--- src/rtl/spi_cfg_sequencer_pkg.sv ---
// Shared definitions for the SPI configuration sequencer: table entry layout,
// flag bit positions, error codes and FSM state encoding.
// Latency: n/a (types and constants only). Backpressure: n/a.
// Ports: none.
package spi_cfg_sequencer_pkg;

   // Table entry layout, MSB first: {wbits, rbits, flags, expect, data}.
   typedef struct packed {
      logic [7:0]  wbits;
      logic [7:0]  rbits;
      logic [7:0]  flags;
      logic [7:0]  exp_val;
      logic [31:0] data;
   } entry_t;

   localparam int ENTRY_W     = $bits(entry_t);
   localparam int FLAG_VERIFY = 0;
   localparam int FLAG_LAST   = 1;
   localparam int MAX_BITS    = 32;

   typedef enum logic [1:0] {
      ERR_NONE    = 2'd0,
      ERR_VERIFY  = 2'd1,
      ERR_LENGTH  = 2'd2,
      ERR_OVERRUN = 2'd3
   } err_code_e;

   typedef enum logic [3:0] {
      S_IDLE      = 4'd0,
      S_FETCH     = 4'd1,
      S_WAIT_TBL  = 4'd2,
      S_ISSUE     = 4'd3,
      S_WAIT_BUSY = 4'd4,
      S_WAIT_DONE = 4'd5,
      S_CHECK     = 4'd6,
      S_GAP       = 4'd7,
      S_DONE      = 4'd8,
      S_ERROR     = 4'd9
   } state_e;

   // Total frame length is formed 9 bits wide so 255+255 cannot wrap into range.
   function automatic logic len_legal(input logic [7:0] wbits, input logic [7:0] rbits);
      logic [8:0] len;
      len = {1'b0, wbits} + {1'b0, rbits};
      return (len != 9'd0) && (len <= 9'(MAX_BITS));
   endfunction

endpackage

--- src/rtl/spi_cfg_sequencer_gap_timer.sv ---
// Down-counter that times the idle gap (CS high) between SPI transactions.
// Latency: expired asserts in the load_val-th enabled cycle after load.
// Backpressure: none; counts every cycle en is high.
// Ports: clk, reset (async active-low), load/load_val (arm), en (count), expired.
module spi_cfg_sequencer_gap_timer #(
   parameter int CNT_W = 5
) (
   input  logic             clk,
   input  logic             reset,
   input  logic             load,
   input  logic [CNT_W-1:0] load_val,
   input  logic             en,
   output logic             expired
);

   logic [CNT_W-1:0] cnt;

   always_ff @(posedge clk or negedge reset) begin
      if (!reset) begin
         cnt <= '0;
      end else if (load) begin
         cnt <= load_val;
      end else if (en && (cnt != '0)) begin
         cnt <= cnt - 1'b1;
      end
   end

   // The last counted cycle is the one that sees 1, so the gap lasts load_val cycles.
   assign expired = en && (cnt <= CNT_W'(1));

endmodule

--- src/rtl/spi_cfg_sequencer.sv ---
// Walks a table of pre-formatted SPI transactions, issues each, optionally verifies readback.
// Latency: start to first spi_request is 3 clk when spi_busy is low; GAP_CYCLES idle between.
// Backpressure: holds each request in ISSUE until spi_busy is low; abort only acts between transactions.
// Ports: clk/reset; start/abort control; tbl_addr/tbl_rd/tbl_entry table port;
//        spi_* request side; readback/readback_valid; running/done/error/err_addr/err_code status.
module spi_cfg_sequencer
   import spi_cfg_sequencer_pkg::*;
#(
   parameter int ADDR_W     = 6,
   parameter int GAP_CYCLES = 16
) (
   input  logic              clk,
   input  logic              reset,
   input  logic              start,
   input  logic              abort,
   output logic [ADDR_W-1:0] tbl_addr,
   output logic              tbl_rd,
   input  logic [63:0]       tbl_entry,
   output logic [31:0]       spi_data_out,
   output logic [7:0]        spi_write_bits,
   output logic [7:0]        spi_read_bits,
   output logic              spi_request,
   input  logic              spi_busy,
   input  logic [31:0]       spi_data_in,
   output logic [31:0]       readback,
   output logic              readback_valid,
   output logic              running,
   output logic              done,
   output logic              error,
   output logic [ADDR_W-1:0] err_addr,
   output logic [1:0]        err_code
);

   localparam int GAP_W = (GAP_CYCLES < 2) ? 1 : $clog2(GAP_CYCLES + 1);

   state_e    state, state_n;
   entry_t    ent;
   logic      cur_verify, cur_last;
   logic [7:0] cur_exp;
   logic      abort_pend, abort_hit;
   logic      run_start, ld_entry, cap_rb, set_err, addr_inc;
   err_code_e err_val;
   logic      gap_load, gap_en, gap_expired;
   logic [5:0] unused_flags;

   assign ent          = entry_t'(tbl_entry);
   assign unused_flags = ent.flags[7:2];

   // A fresh abort pulse counts as much as a latched one wherever abort is acted on.
   assign abort_hit = abort | abort_pend;

   assign running = !(state inside {S_IDLE, S_DONE, S_ERROR});
   assign done    = (state == S_DONE);
   assign error   = (state == S_ERROR);

   always_ff @(posedge clk or negedge reset) begin
      if (!reset) begin
         state <= S_IDLE;
      end else begin
         state <= state_n;
      end
   end

   always_comb begin
      state_n     = state;
      tbl_rd      = 1'b0;
      spi_request = 1'b0;
      run_start   = 1'b0;
      ld_entry    = 1'b0;
      cap_rb      = 1'b0;
      set_err     = 1'b0;
      err_val     = ERR_NONE;
      addr_inc    = 1'b0;
      gap_load    = 1'b0;
      gap_en      = 1'b0;
      case (state)
         S_IDLE, S_DONE, S_ERROR: begin
            if (start && !abort) begin
               run_start = 1'b1;
               state_n   = S_FETCH;
            end
         end
         S_FETCH: begin
            tbl_rd  = 1'b1;
            state_n = S_WAIT_TBL;
         end
         S_WAIT_TBL: begin
            if (!len_legal(ent.wbits, ent.rbits)) begin
               set_err = 1'b1;
               err_val = ERR_LENGTH;
               state_n = S_ERROR;
            end else begin
               ld_entry = 1'b1;
               state_n  = S_ISSUE;
            end
         end
         S_ISSUE: begin
            if (abort_hit) begin
               state_n = S_IDLE;
            end else if (!spi_busy) begin
               spi_request = 1'b1;
               state_n     = S_WAIT_BUSY;
            end
         end
         S_WAIT_BUSY: begin
            // The SPI interface raises busy the cycle after accepting the request.
            state_n = S_WAIT_DONE;
         end
         S_WAIT_DONE: begin
            if (!spi_busy) begin
               cap_rb  = 1'b1;
               state_n = S_CHECK;
            end
         end
         S_CHECK: begin
            if (cur_verify && (readback[7:0] != cur_exp)) begin
               set_err = 1'b1;
               err_val = ERR_VERIFY;
               state_n = S_ERROR;
            end else if (abort_hit) begin
               state_n = S_IDLE;
            end else if (cur_last) begin
               state_n = S_DONE;
            end else if (&tbl_addr) begin
               set_err = 1'b1;
               err_val = ERR_OVERRUN;
               state_n = S_ERROR;
            end else begin
               addr_inc = 1'b1;
               if (GAP_CYCLES == 0) begin
                  state_n = S_FETCH;
               end else begin
                  gap_load = 1'b1;
                  state_n  = S_GAP;
               end
            end
         end
         S_GAP: begin
            gap_en = 1'b1;
            if (abort_hit) begin
               state_n = S_IDLE;
            end else if (gap_expired) begin
               state_n = S_FETCH;
            end
         end
         default: state_n = S_IDLE;
      endcase
   end

   always_ff @(posedge clk or negedge reset) begin
      if (!reset) begin
         tbl_addr       <= '0;
         abort_pend     <= 1'b0;
         spi_data_out   <= '0;
         spi_write_bits <= '0;
         spi_read_bits  <= '0;
         cur_verify     <= 1'b0;
         cur_last       <= 1'b0;
         cur_exp        <= '0;
         readback       <= '0;
         readback_valid <= 1'b0;
         err_addr       <= '0;
         err_code       <= ERR_NONE;
      end else begin
         readback_valid <= cap_rb;

         if (run_start) begin
            tbl_addr <= '0;
         end else if (addr_inc) begin
            tbl_addr <= tbl_addr + 1'b1;
         end

         // Pending abort only lives while a sequence is in flight.
         if (state_n inside {S_IDLE, S_DONE, S_ERROR}) begin
            abort_pend <= 1'b0;
         end else if (abort && !run_start) begin
            abort_pend <= 1'b1;
         end

         // Request fields stay frozen from ISSUE until the next entry is loaded.
         if (ld_entry) begin
            spi_data_out   <= ent.data;
            spi_write_bits <= ent.wbits;
            spi_read_bits  <= ent.rbits;
            cur_verify     <= ent.flags[FLAG_VERIFY];
            cur_last       <= ent.flags[FLAG_LAST];
            cur_exp        <= ent.exp_val;
         end

         if (cap_rb) begin
            readback <= spi_data_in;
         end

         if (run_start) begin
            err_addr <= '0;
            err_code <= ERR_NONE;
         end else if (set_err) begin
            err_addr <= tbl_addr;
            err_code <= err_val;
         end
      end
   end

   spi_cfg_sequencer_gap_timer #(
      .CNT_W (GAP_W)
   ) u_gap_timer (
      .clk      (clk),
      .reset    (reset),
      .load     (gap_load),
      .load_val (GAP_W'(GAP_CYCLES)),
      .en       (gap_en),
      .expired  (gap_expired)
   );

endmodule

--- config.mk ---
export PLATFORM = asap7
export DESIGN_NAME = spi_cfg_sequencer
export DESIGN_NICKNAME = d
export VERILOG_FILES = /design/src/rtl/spi_cfg_sequencer_pkg.sv /design/src/rtl/spi_cfg_sequencer_gap_timer.sv /design/src/rtl/spi_cfg_sequencer.sv
export SDC_FILE = /design/constraint.sdc
export NUM_CORES = 1
export LEC_CHECK = 0
export ABC_AREA = 1
export BUFFER_PORTS_ARGS = -buffer_cell BUFx3_ASAP7_75t_R
export CAP_MARGIN = 40
export CELL_PAD_IN_SITES_DETAIL_PLACEMENT = 1
export CELL_PAD_IN_SITES_GLOBAL_PLACEMENT = 1
export CORE_MARGIN = 1.5
export CORE_UTILIZATION = 38
export CORNER = TC
export CTS_CLUSTER_DIAMETER = 15
export DETAILED_ROUTE_END_ITERATION = 10
export GPL_ROUTABILITY_DRIVEN = 0
export PLACE_DENSITY = 0.75
export RECOVER_POWER = 100
export SLEW_MARGIN = 5
export SYNTH_ARGS = -nofsm -noshare
export SYNTH_HDL_FRONTEND = slang
export SYNTH_SLANG_ARGS = --single-unit
--- constraint.sdc ---
# times in ps, capacitances in fF
create_clock -name clk -period 470 [get_ports clk]
set_clock_uncertainty 5 [all_clocks]
set_input_delay 47 -clock clk [delete_from_list [all_inputs] [get_ports clk]]
set_output_delay 47 -clock clk [all_outputs]
set_load 10 [all_outputs]
==> impl_metrics.csv, run 1 <==
group,metric,value,unit
placed_design,portBuffers,194,
drt,m4_length,167,um
global_routing,grt_max_degree,40,
clock_network,htreeDepth,4,
sta,fmax,2.453,GHz
worst_setup_path,arrival,479,ps
synth,avgSynthCellArea,0.1402,sq um
finish,diodes,0,
global_routing,globalRouteOverflowTotal,0,
worst_setup_path,path_cells,"INVx1 > NOR2x1 > AND3x1 > BUFx2 > BUFx2 > NOR2x1 > AO21x1",
synth,synth_top_area_share,0.4882,
synth,synth_common_cells,"133 x INVx1, 115 x DFFASRHQNx1, 97 x NOR2x1",
finish,layout.nets,1226,
power_and_ir_drop,powerDensity,12700,nW/um^2
clock_network,cts-buffers-inserted,17,
drt,dr.pass1.iters,4,
sta,fin_setup_tns,0,ps
die,fp.dieH,18.33,um
power_and_ir_drop,ir_drop,0.004245,V
placed_design,placed_area,113.9,sq um
sta,min_period,407.6,ps
worst_setup_path,cp.required,541,ps
drt,dr_wl_m3,1271,um
sta,maxSlewViolCount,0,
die,dieWidth,18.33,um
worst_setup_path,endpoint_kind,"flip-flop",
power_and_ir_drop,intPower,0.8612,mW
job,maxCapViolations,0,
finish,layout-drive-gt1-share,0.3989,
die,start_util,0.3865,
drt,vias_per_cell,5.738,
power_and_ir_drop,pwr-share-comb,0.487,
power_and_ir_drop,p_seq_frac,0.317,
die,core_area,231.1,sq um
global_routing,grt_pass1_wl,3783,um
drt,ant_nets,0,
worst_setup_path,path_depth,7,
synth,synth_area,89.30,sq um
global_routing,grt_use_total,0.08701,
clock_network,cts_root_buf,"BUFx4",
global_routing,grt_pass1_vias,7395,
worst_setup_path,r2r_cells,7,
worst_setup_path,crit_fanout,35,
placed_design,placed_cells_incl_taps,1045,
worst_setup_path,crit_buf_inv,3,
synth,synth_area_leader_cell,"DFFASRHQNx1",
min_path,hold_class,"input port to flip-flop",
finish,utilization,0.5558,
synth,ys_async_sr_fraction,1.000,
min_path,min_path_cells,4,
synth,yosys_warnings,1,
worst_setup_path,slowest_delay,91,ps
drt,wl_m2,773,um
sta,worstMarginPinSlew,192.0,ps
synth,yosysMostFrequentCell,"INVx1",
synth,yosysUniqueCellTypes,27,
drt,drc,0,
sta,slew_headroom,0.4000,
clock_network,cts.clk_slew.worst_paths,15,ps
worst_setup_path,slowest_stage,"BUFx2",
drt,dr.first_iter.drc_count,108,
synth,synth-seq-cells,115,
worst_setup_path,cp_top_family,"buffers and inverters",
drt,wl_per_cell,1.893,um
power_and_ir_drop,p_sw,0.7700,mW
synth,synth_ff_type,"DFFASRHQNx1",
sta,final-hold-violation-count,0,
die,dieArea,336.0,sq um
clock_network,cts_tree,"done",
sta,finalCritPeriodShare,0.8673,
drt,drt_wl_total,2366,um
power_and_ir_drop,clockPowerShare,0.196,
power_and_ir_drop,leakage,105.0,nW
finish,multiInputGateArea,36.54,sq um
die,io-pin-count,201,
placed_design,dp_hpwl,1625,um
power_and_ir_drop,finalPower,1.631,mW
clock_network,post-cts-setup-buffer-count,0,
sta,rsz0062_at_grt,"no",
finish,area_delta_synth_final,43.82,%
synth,ys_seq_area_frac,0.4882,
die,rows,56,
finish,final_cells,1250,
clock_network,clock_path_buffers,2,
power_and_ir_drop,switching_share,0.4720,
worst_setup_path,critical_path_class,"flip-flop to flip-flop",
finish,fill_cells,1820,
drt,num_vias,7173,
worst_setup_path,timing.critical_path.from_type,"flip-flop",
sta,setup_viol,0,
outcome,status,"finished clean",
synth,synth_area_leaders,"DFFASRHQNx1 49%, NOR2x1 9.5%, AOI21x1 8.9%, INVx1 6.5%, NAND2x1 4.3%",
clock_network,clock_sinks,115,
finish,finalInstanceArea,128.4,sq um
clock_network,clk_latency,86,ps
finish,final-seq-area,43.59,sq um
synth,synthCells,637,
==> routing by layer <==
layer  up-vias  global-route usage  share of wire
M1        2803                   -              -
M2        3856              0.1621           0.33
M3         354              0.1924           0.54
M4         160             0.03298          0.071
M5           0             0.03550          0.065
M6           0                   0              0
M7           -                   0              0
==> repair_timing <==
action | in CTS | in global routing
endpoints found under the hold margin | 112 | 0
resized for setup | 0 | 0
hold buffers | 173 | 0
==> layout by cell type, fill, tap and decap left out, types with 18 or more instances in the layout <==
cell | netlist | layout
BUFx2 | 7 | 281
INVx1 | 133 | 133
DFFASRHQNx1 | 115 | 115
TIEHIx1 | 1 | 115
NOR2x1 | 97 | 113
BUFx3 | 8 | 92
AOI21x1 | 68 | 68
NAND2x1 | 44 | 45
AO21x1 | 42 | 42
OAI21x1 | 26 | 26
AND2x2 | 18 | 18
==> power groups by stage <==
stage / sequential (mW) / clock, mW / combinational [mW]
floorplan: 0.511 / 0 / 0.609
global placement: 0.521 / 0 / 0.804
CTS: 0.516 / 0.323 / 0.837
detailed placement: 0.521 / 0 / 0.811
finish: 0.517 / 0.320 / 0.794
global route: 0.525 / 0.332 / 0.823
==> flip-flops by register name, summed over array words and instances (netlist names), 2 cells and up <==
name	cells
cur_exp	8
err_addr	6
err_code	2
readback	32
spi_data_out	32
spi_read_bits	8
spi_write_bits	8
state	4
tbl_addr	6
u_gap_timer.cnt	5
==> cell families after synthesis <==
| kind of cell | Yosys count | synth area share |
|---|---|---|
| AOI/OAI and AO/OA | 143 | 0.1727 |
| buffers and inverters | 155 | 0.09110 |
| and+or+nand+nor | 205 | 0.2155 |
| other | 1 | 0.0004898 |
| adders and majority gates | 1 | 0.001469 |
| xor gates and xnor gates | 17 | 0.03053 |
| DFF | 115 | 0.4882 |
==> metrics by stage <==
stage / hold slack (ps) / worst slack, ps
6_report: 4.084 / 62.38
3_3_place_gp: 52.38 / 35.46
2_1_floorplan: 20.84 / 93.42
5_1_grt: 2.154 / 61.95
3_5_place_dp: 53.03 / 33.09
4_1_cts: 1.933 / 101.5
==> tightest hold or removal path, delay by kind of cell <==
family / cells / cell delay (ps)
buffers and inverters: 3 / 51
AO/OA/AOI/OAI: 1 / 10
==> layout make-up <==
type | instances | area share
flip-flops and latches | 115 | 0.3394
multi-input cells | 366 | 0.2845
repair buffers | 376 | 0.2256
inverters | 134 | 0.04575
tie cells | 115 | 0.03916
clock buffers | 19 | 0.02895
well taps | 112 | 0.02543
clock inverters | 13 | 0.01124
==> path summary, 6_finish.rpt <==
check | start | endpoint | slack (ps)
setup / recovery | state[3] | readback[5] | 62
hold / removal | tbl_entry[57] | spi_write_bits[1] | 4
setup reg to reg | state[3] | readback[5] | 62
hold reg to reg | spi_data_out[29] | spi_data_out[29] | 52
max in group asynchronous | reset | err_addr[2] | 359
min in group asynchronous | reset | readback[26] | 26
Power figures use the tool's default switching activity.
==> run 2: changes to the inputs <==
--- a/config.mk
+++ b/config.mk
@@ -13,7 +13,6 @@
 export CORE_MARGIN = 1.5
 export CORE_UTILIZATION = 38
 export CORNER = TC
-export CTS_CLUSTER_DIAMETER = 15
 export DETAILED_ROUTE_END_ITERATION = 10
 export GPL_ROUTABILITY_DRIVEN = 0
 export PLACE_DENSITY = 0.75
==> constraint.sdc (replaced) <==
# times in ps, capacitances in fF
create_clock -name clk -period 470 [get_ports clk]
set_clock_uncertainty 5 [all_clocks]
set_input_delay 23.5 -clock clk [delete_from_list [all_inputs] [get_ports clk]]
set_output_delay 23.5 -clock clk [all_outputs]
set_load 10 [all_outputs]
==> impl_metrics.csv, run 2 (same netlist as run 1, synthesis figures left out) <==
group,metric,value,unit
outcome,status,"finished with violations",
outcome,violations,"hold timing, slew limit",
clock_network,cts_root_buf,"BUFx4",
finish,diodes,0,
die,io-pin-count,201,
sta,fin_setup_tns,0,ps
min_path,hold_class,"input port to flip-flop",
worst_setup_path,cp_top_family,"buffers and inverters",
die,rows,56,
power_and_ir_drop,finalPower,1.694,mW
worst_setup_path,crit_end,"spi_data_out[31]",
sta,worstMarginPinSlew,328.0,ps
drt,dr_wl_m3,1465,um
drt,drc,0,
sta,slew_headroom,-0.02509,
global_routing,grt_use_total,0.09065,
worst_setup_path,cp.required,526,ps
worst_setup_path,path_depth,16,
global_routing,globalRouteOverflowTotal,0,
power_and_ir_drop,leakage,119.7,nW
worst_setup_path,cpMostUsedCell,"BUFx2",
clock_network,cts.clk_slew.worst_paths,15,ps
worst_setup_path,timing.critical_path.from_type,"input port",
placed_design,dp_hpwl,1592,um
worst_setup_path,arrival,483,ps
worst_setup_path,endpoint_kind,"flip-flop",
sta,fmax,2.346,GHz
drt,vias_per_cell,5.719,
die,start_util,0.3865,
clock_network,cts_tree,"done",
clock_network,clk_latency,85,ps
worst_setup_path,slowest_stage,"NAND2x2",
finish,area_delta_synth_final,53.37,%
drt,m4_length,173,um
sta,maxSlewViolCount,40,
finish,utilization,0.5928,
die,dieArea,336.0,sq um
drt,dr.first_iter.drc_count,96,
sta,rsz0062_at_grt,"no",
worst_setup_path,rr_endpoint,"readback[6]",
drt,ant_nets,0,
clock_network,cts-buffers-inserted,17,
sta,final-hold-violation-count,1,
die,fp.dieH,18.33,um
drt,dr.pass1.iters,3,
sta,min_period,426.2,ps
die,core_area,231.1,sq um
clock_network,htreeDepth,4,
worst_setup_path,reg2reg_setup_slack,66,ps
drt,wl_per_cell,1.972,um
finish,top_regs,"readback x32, spi_data_out x32",
sta,finalCritPeriodShare,0.9068,
global_routing,grt_max_degree,66,
worst_setup_path,r2r_cells,7,
worst_setup_path,path_cells,"BUFx2 > BUFx2 > XOR2x2 > NAND2x1 > AOI21x1 > AOI21x1 > XOR2x2 > NOR2x1 > OAI21x1 > INVx1 > NAND2x2 > BUFx24 > NOR2x1 > BUFx2 > AOI21x1 > BUFx2",
finish,final_common_cell,"BUFx2",
power_and_ir_drop,ir_drop,0.004900,V
worst_setup_path,critical_path_class,"input port to flip-flop",
global_routing,grt_pass1_wl,3930,um
drt,wl_m2,868,um
global_routing,grt_pass1_vias,7586,
drt,num_vias,7772,
finish,layout-drive-gt1-share,0.4499,
job,maxCapViolations,0,
power_and_ir_drop,powerDensity,12370,nW/um^2
sta,setup_viol,0,
drt,drt_wl_total,2680,um
die,dieWidth,18.33,um
finish,fill_cells,1883,
worst_setup_path,crit_fanout,34,
worst_setup_path,slowest_delay,49,ps
finish,final_cell_mix,"390 x BUFx2, 134 x INVx1, 115 x DFFASRHQNx1, 115 x TIEHIx1, 114 x NOR2x1",
worst_setup_path,r2r_start,"state[3]",
worst_setup_path,crit_start,"tbl_entry[57]",
worst_setup_path,crit_buf_inv,6,
clock_network,post-cts-setup-buffer-count,0,
clock_network,clock_path_buffers,2,
sta,holdWs,-0.6393,ps
placed_design,portBuffers,194,
clock_network,clock_sinks,115,
finish,layout.nets,1335,
## run 2: routing by layer
| layer | vias up | share of wire | track usage |
|---|---|---|---|
| M5 | 0 | 0.064 | 0.04387 |
| M4 | 160 | 0.065 | 0.03241 |
| M2 | 4187 | 0.32 | 0.1659 |
| M1 | 3021 | - | - |
| M3 | 404 | 0.55 | 0.1994 |
| M7 | - | 0 | 0 |
| M6 | 0 | 0 | 0 |
## run 2: repair_timing
action | CTS | global route
gates resized for setup | 0 | 0
endpoints found under the hold margin | 145 | 85
hold buffers | 216 | 68
## run 2: worst min path at each step
stage,from,to,cells after the start
global placement,tbl_entry[4],spi_data_out[4],3
CTS,spi_data_in[20],readback[20],2
global route,tbl_entry[10],spi_data_out[10],6
floorplan,reset,abort_pend,0
finish,tbl_entry[63],state[1],6
detailed placement,tbl_entry[16],spi_data_out[16],3
## run 2: final cells by class
class,instances,area (sq um),share of cell area
repair buffers,485,37.56,0.2742
clock buffers,19,3.747,0.02736
inverters,134,5.861,0.04279
multi-input cells,366,36.48,0.2663
tie cells,115,5.030,0.03673
clock inverters,13,1.429,0.01043
flip-flops and latches,115,43.59,0.3183
well taps,112,3.266,0.02384
## run 2: stage by stage
step	cells	setup slack [ps]	area, sq um
after global placement	1042	38.76	113.7
after global routing	1359	27.53	137.0
after detailed placement	1042	36.78	113.7
after floorplan	751	110.3	94.29
after CTS	1290	93.50	134.6
final	1359	43.80	137.0
## run 2: report_power, final
group / total, mW / switching [mW] / internal, mW
combinational: 0.850 / 0.558 / 0.291
sequential: 0.522 / 0.0911 / 0.430
clock: 0.323 / 0.143 / 0.179
total: 1.69 / 0.793 / 0.901
## run 2: worst register-to-register path: cells and delay by family (launching register included)
family	cells	stage delay, ps
flops	1	70
compound gates	1	31
buf+inv	3	152
simple gates	3	139
==> run 3: changes to the inputs <==
--- a/config.mk
+++ b/config.mk
@@ -8,14 +8,14 @@
 export ABC_AREA = 1
 export BUFFER_PORTS_ARGS = -buffer_cell BUFx3_ASAP7_75t_R
 export CAP_MARGIN = 40
-export CELL_PAD_IN_SITES_DETAIL_PLACEMENT = 1
-export CELL_PAD_IN_SITES_GLOBAL_PLACEMENT = 1
+export CELL_PAD_IN_SITES_DETAIL_PLACEMENT = 0
+export CELL_PAD_IN_SITES_GLOBAL_PLACEMENT = 2
 export CORE_MARGIN = 1.5
-export CORE_UTILIZATION = 38
+export CORE_UTILIZATION = 34
 export CORNER = TC
 export DETAILED_ROUTE_END_ITERATION = 10
 export GPL_ROUTABILITY_DRIVEN = 0
-export PLACE_DENSITY = 0.75
+export PLACE_DENSITY = 0.81
 export RECOVER_POWER = 100
 export SLEW_MARGIN = 5
 export SYNTH_ARGS = -nofsm -noshare
==> impl_metrics.csv, run 3 (same netlist as run 1, synthesis figures left out) <==
group,metric,value,unit
finish,final_common_cell,"BUFx2",
min_path,whs_endpoint,"state[1]",
global_routing,grt_pass1_vias,6983,
min_path,holdCritStartpoint,"tbl_entry[55]",
finish,area_delta_synth_final,54.20,%
drt,drt_wl_total,2155,um
die,fp.dieH,19.21,um
sta,holdWs,-1.888,ps
finish,fill_cells,1471,
sta,fin_setup_tns,0,ps
finish,layout-drive-gt1-share,0.4564,
worst_setup_path,endpoint_kind,"flip-flop",
power_and_ir_drop,ir_drop,0.004999,V
sta,min_period,414.0,ps
clock_network,clock_sinks,115,
die,dieArea,368.9,sq um
clock_network,cts_root_buf,"BUFx4",
outcome,status,"finished with violations",
clock_network,cts-buffers-inserted,17,
drt,drc,0,
clock_network,post_cts_resized,0,
clock_network,cts.clk_slew.worst_paths,16,ps
sta,worstMarginPinSlew,283.8,ps
finish,diodes,0,
die,io-pin-count,201,
worst_setup_path,r2r_start,"state[3]",
die,core_area,257.2,sq um
placed_design,dp_hpwl,1550,um
worst_setup_path,critical_path_class,"input port to flip-flop",
worst_setup_path,arrival,467,ps
worst_setup_path,r2r_cells,7,
die,start_util,0.3472,
worst_setup_path,slowest_delay,50,ps
outcome,violations,"hold timing",
min_path,min_path_cells,6,
clock_network,holdBufCountCts,219,
drt,wl_per_cell,1.574,um
clock_network,htreeDepth,4,
min_path,hold_class,"input port to flip-flop",
worst_setup_path,slowest_stage,"NAND2x2",
sta,slew_headroom,0.1131,
sta,maxSlewViolCount,0,
worst_setup_path,crit_buf_inv,7,
worst_setup_path,crit_fanout,36,
drt,num_vias,7376,
job,maxCapViolations,0,
worst_setup_path,cp.required,523,ps
worst_setup_path,cpMostUsedCell,"BUFx2",
finish,top_regs,"readback x32, spi_data_out x32",
clock_network,cts_tree,"done",
die,rows,59,
finish,utilization,0.5354,
global_routing,grt_pass1_wl,3367,um
sta,rsz0062_at_grt,"no",
global_routing,globalRouteOverflowTotal,0,
drt,vias_per_cell,5.388,
finish,final_cell_mix,"394 x BUFx2, 134 x INVx1, 115 x DFFASRHQNx1, 115 x TIEHIx1, 109 x NOR2x1",
worst_setup_path,rr_endpoint,"readback[3]",
worst_setup_path,cp_top_family,"buffers and inverters",
sta,setup_viol,0,
power_and_ir_drop,leakage,120.2,nW
worst_setup_path,reg2reg_setup_slack,58,ps
drt,ant_nets,0,
sta,fmax,2.416,GHz
finish,layout.nets,1339,
worst_setup_path,path_cells,"BUFx2 > BUFx2 > XOR2x2 > NAND2x1 > OAI21x1 > XOR2x2 > INVx1 > NAND2x1 > NOR2x1 > OAI21x1 > INVx1 > NAND2x2 > BUFx24 > NOR2x1 > BUFx2 > AOI21x1 > BUFx2",
sta,finalCritPeriodShare,0.8808,
sta,final-hold-violation-count,1,
clock_network,post-cts-setup-buffer-count,0,
placed_design,portBuffers,194,
die,dieWidth,19.21,um
clock_network,clk_latency,84,ps
drt,dr.pass1.iters,3,
worst_setup_path,timing.critical_path.from_type,"input port",
clock_network,clock_path_buffers,2,
global_routing,grt_max_degree,63,
drt,dr.first_iter.drc_count,130,
global_routing,grt_use_total,0.07072,
power_and_ir_drop,powerDensity,12110,nW/um^2
-- run 3: worst max path at each step --
stage                   from         endpoint  slack [ps]  cells past startpoint
6_report       tbl_entry[51]       cur_exp[5]          56                     17
5_1_grt        tbl_entry[51]  spi_data_out[1]          36                     17
4_1_cts        tbl_entry[57]       cur_exp[5]          88                     15
3_5_place_dp   tbl_entry[57]       cur_exp[6]          33                     13
3_3_place_gp   tbl_entry[57]       cur_exp[6]          37                     13
2_1_floorplan       state[0]      err_addr[3]         110                      8
-- run 3: worst register-to-register path: stages, from the launching register on --
cell         delay [ps]
DFFASRHQNx1          69
INVx1                16
NOR2x1               21
AND3x1               59
BUFx2               126
NOR2x1               60
AO21x1               29
BUFx2                20
-- run 3: layer usage --
layer,track usage,routed length [um]
M7,0,0
M6,0,0
M5,0.03023,146
M4,0.02948,137
M3,0.1465,1111
M2,0.1401,760
-- run 3: area by class of cell --
cell class / instances / area [sq um] / share of cell area
sequential: 115 / 43.59 / 0.3166
inverter: 134 / 5.861 / 0.04256
timing repair buffer: 489 / 37.79 / 0.2744
multi-input combinational: 366 / 36.83 / 0.2674
tie: 115 / 5.030 / 0.03653
clock buffer: 19 / 3.718 / 0.02700
tap: 118 / 3.441 / 0.02499
clock inverter: 13 / 1.443 / 0.01048
-- run 3: where the power goes --
group,switching (mW),internal [mW]
logic,0.544,0.289
registers,0.0842,0.431
clock network,0.142,0.178
-- run 3: metrics by stage --
| step | power [mW] | cells | hold WS (ps) | cell area [sq um] | worst slack (ps) |
|---|---|---|---|---|---|
| global route | 1.723 | 1369 | -1.196 | 137.7 | 35.84 |
| CTS | 1.706 | 1301 | -47.05 | 135.1 | 87.84 |
| global placement | 1.326 | 1050 | 39.89 | 114.0 | 36.58 |
| floorplan | 1.119 | 751 | -2.663 | 94.29 | 110.3 |
| finish | 1.667 | 1369 | -1.888 | 137.7 | 56.04 |
| detailed placement | 1.328 | 1050 | 40.13 | 114.0 | 32.60 |
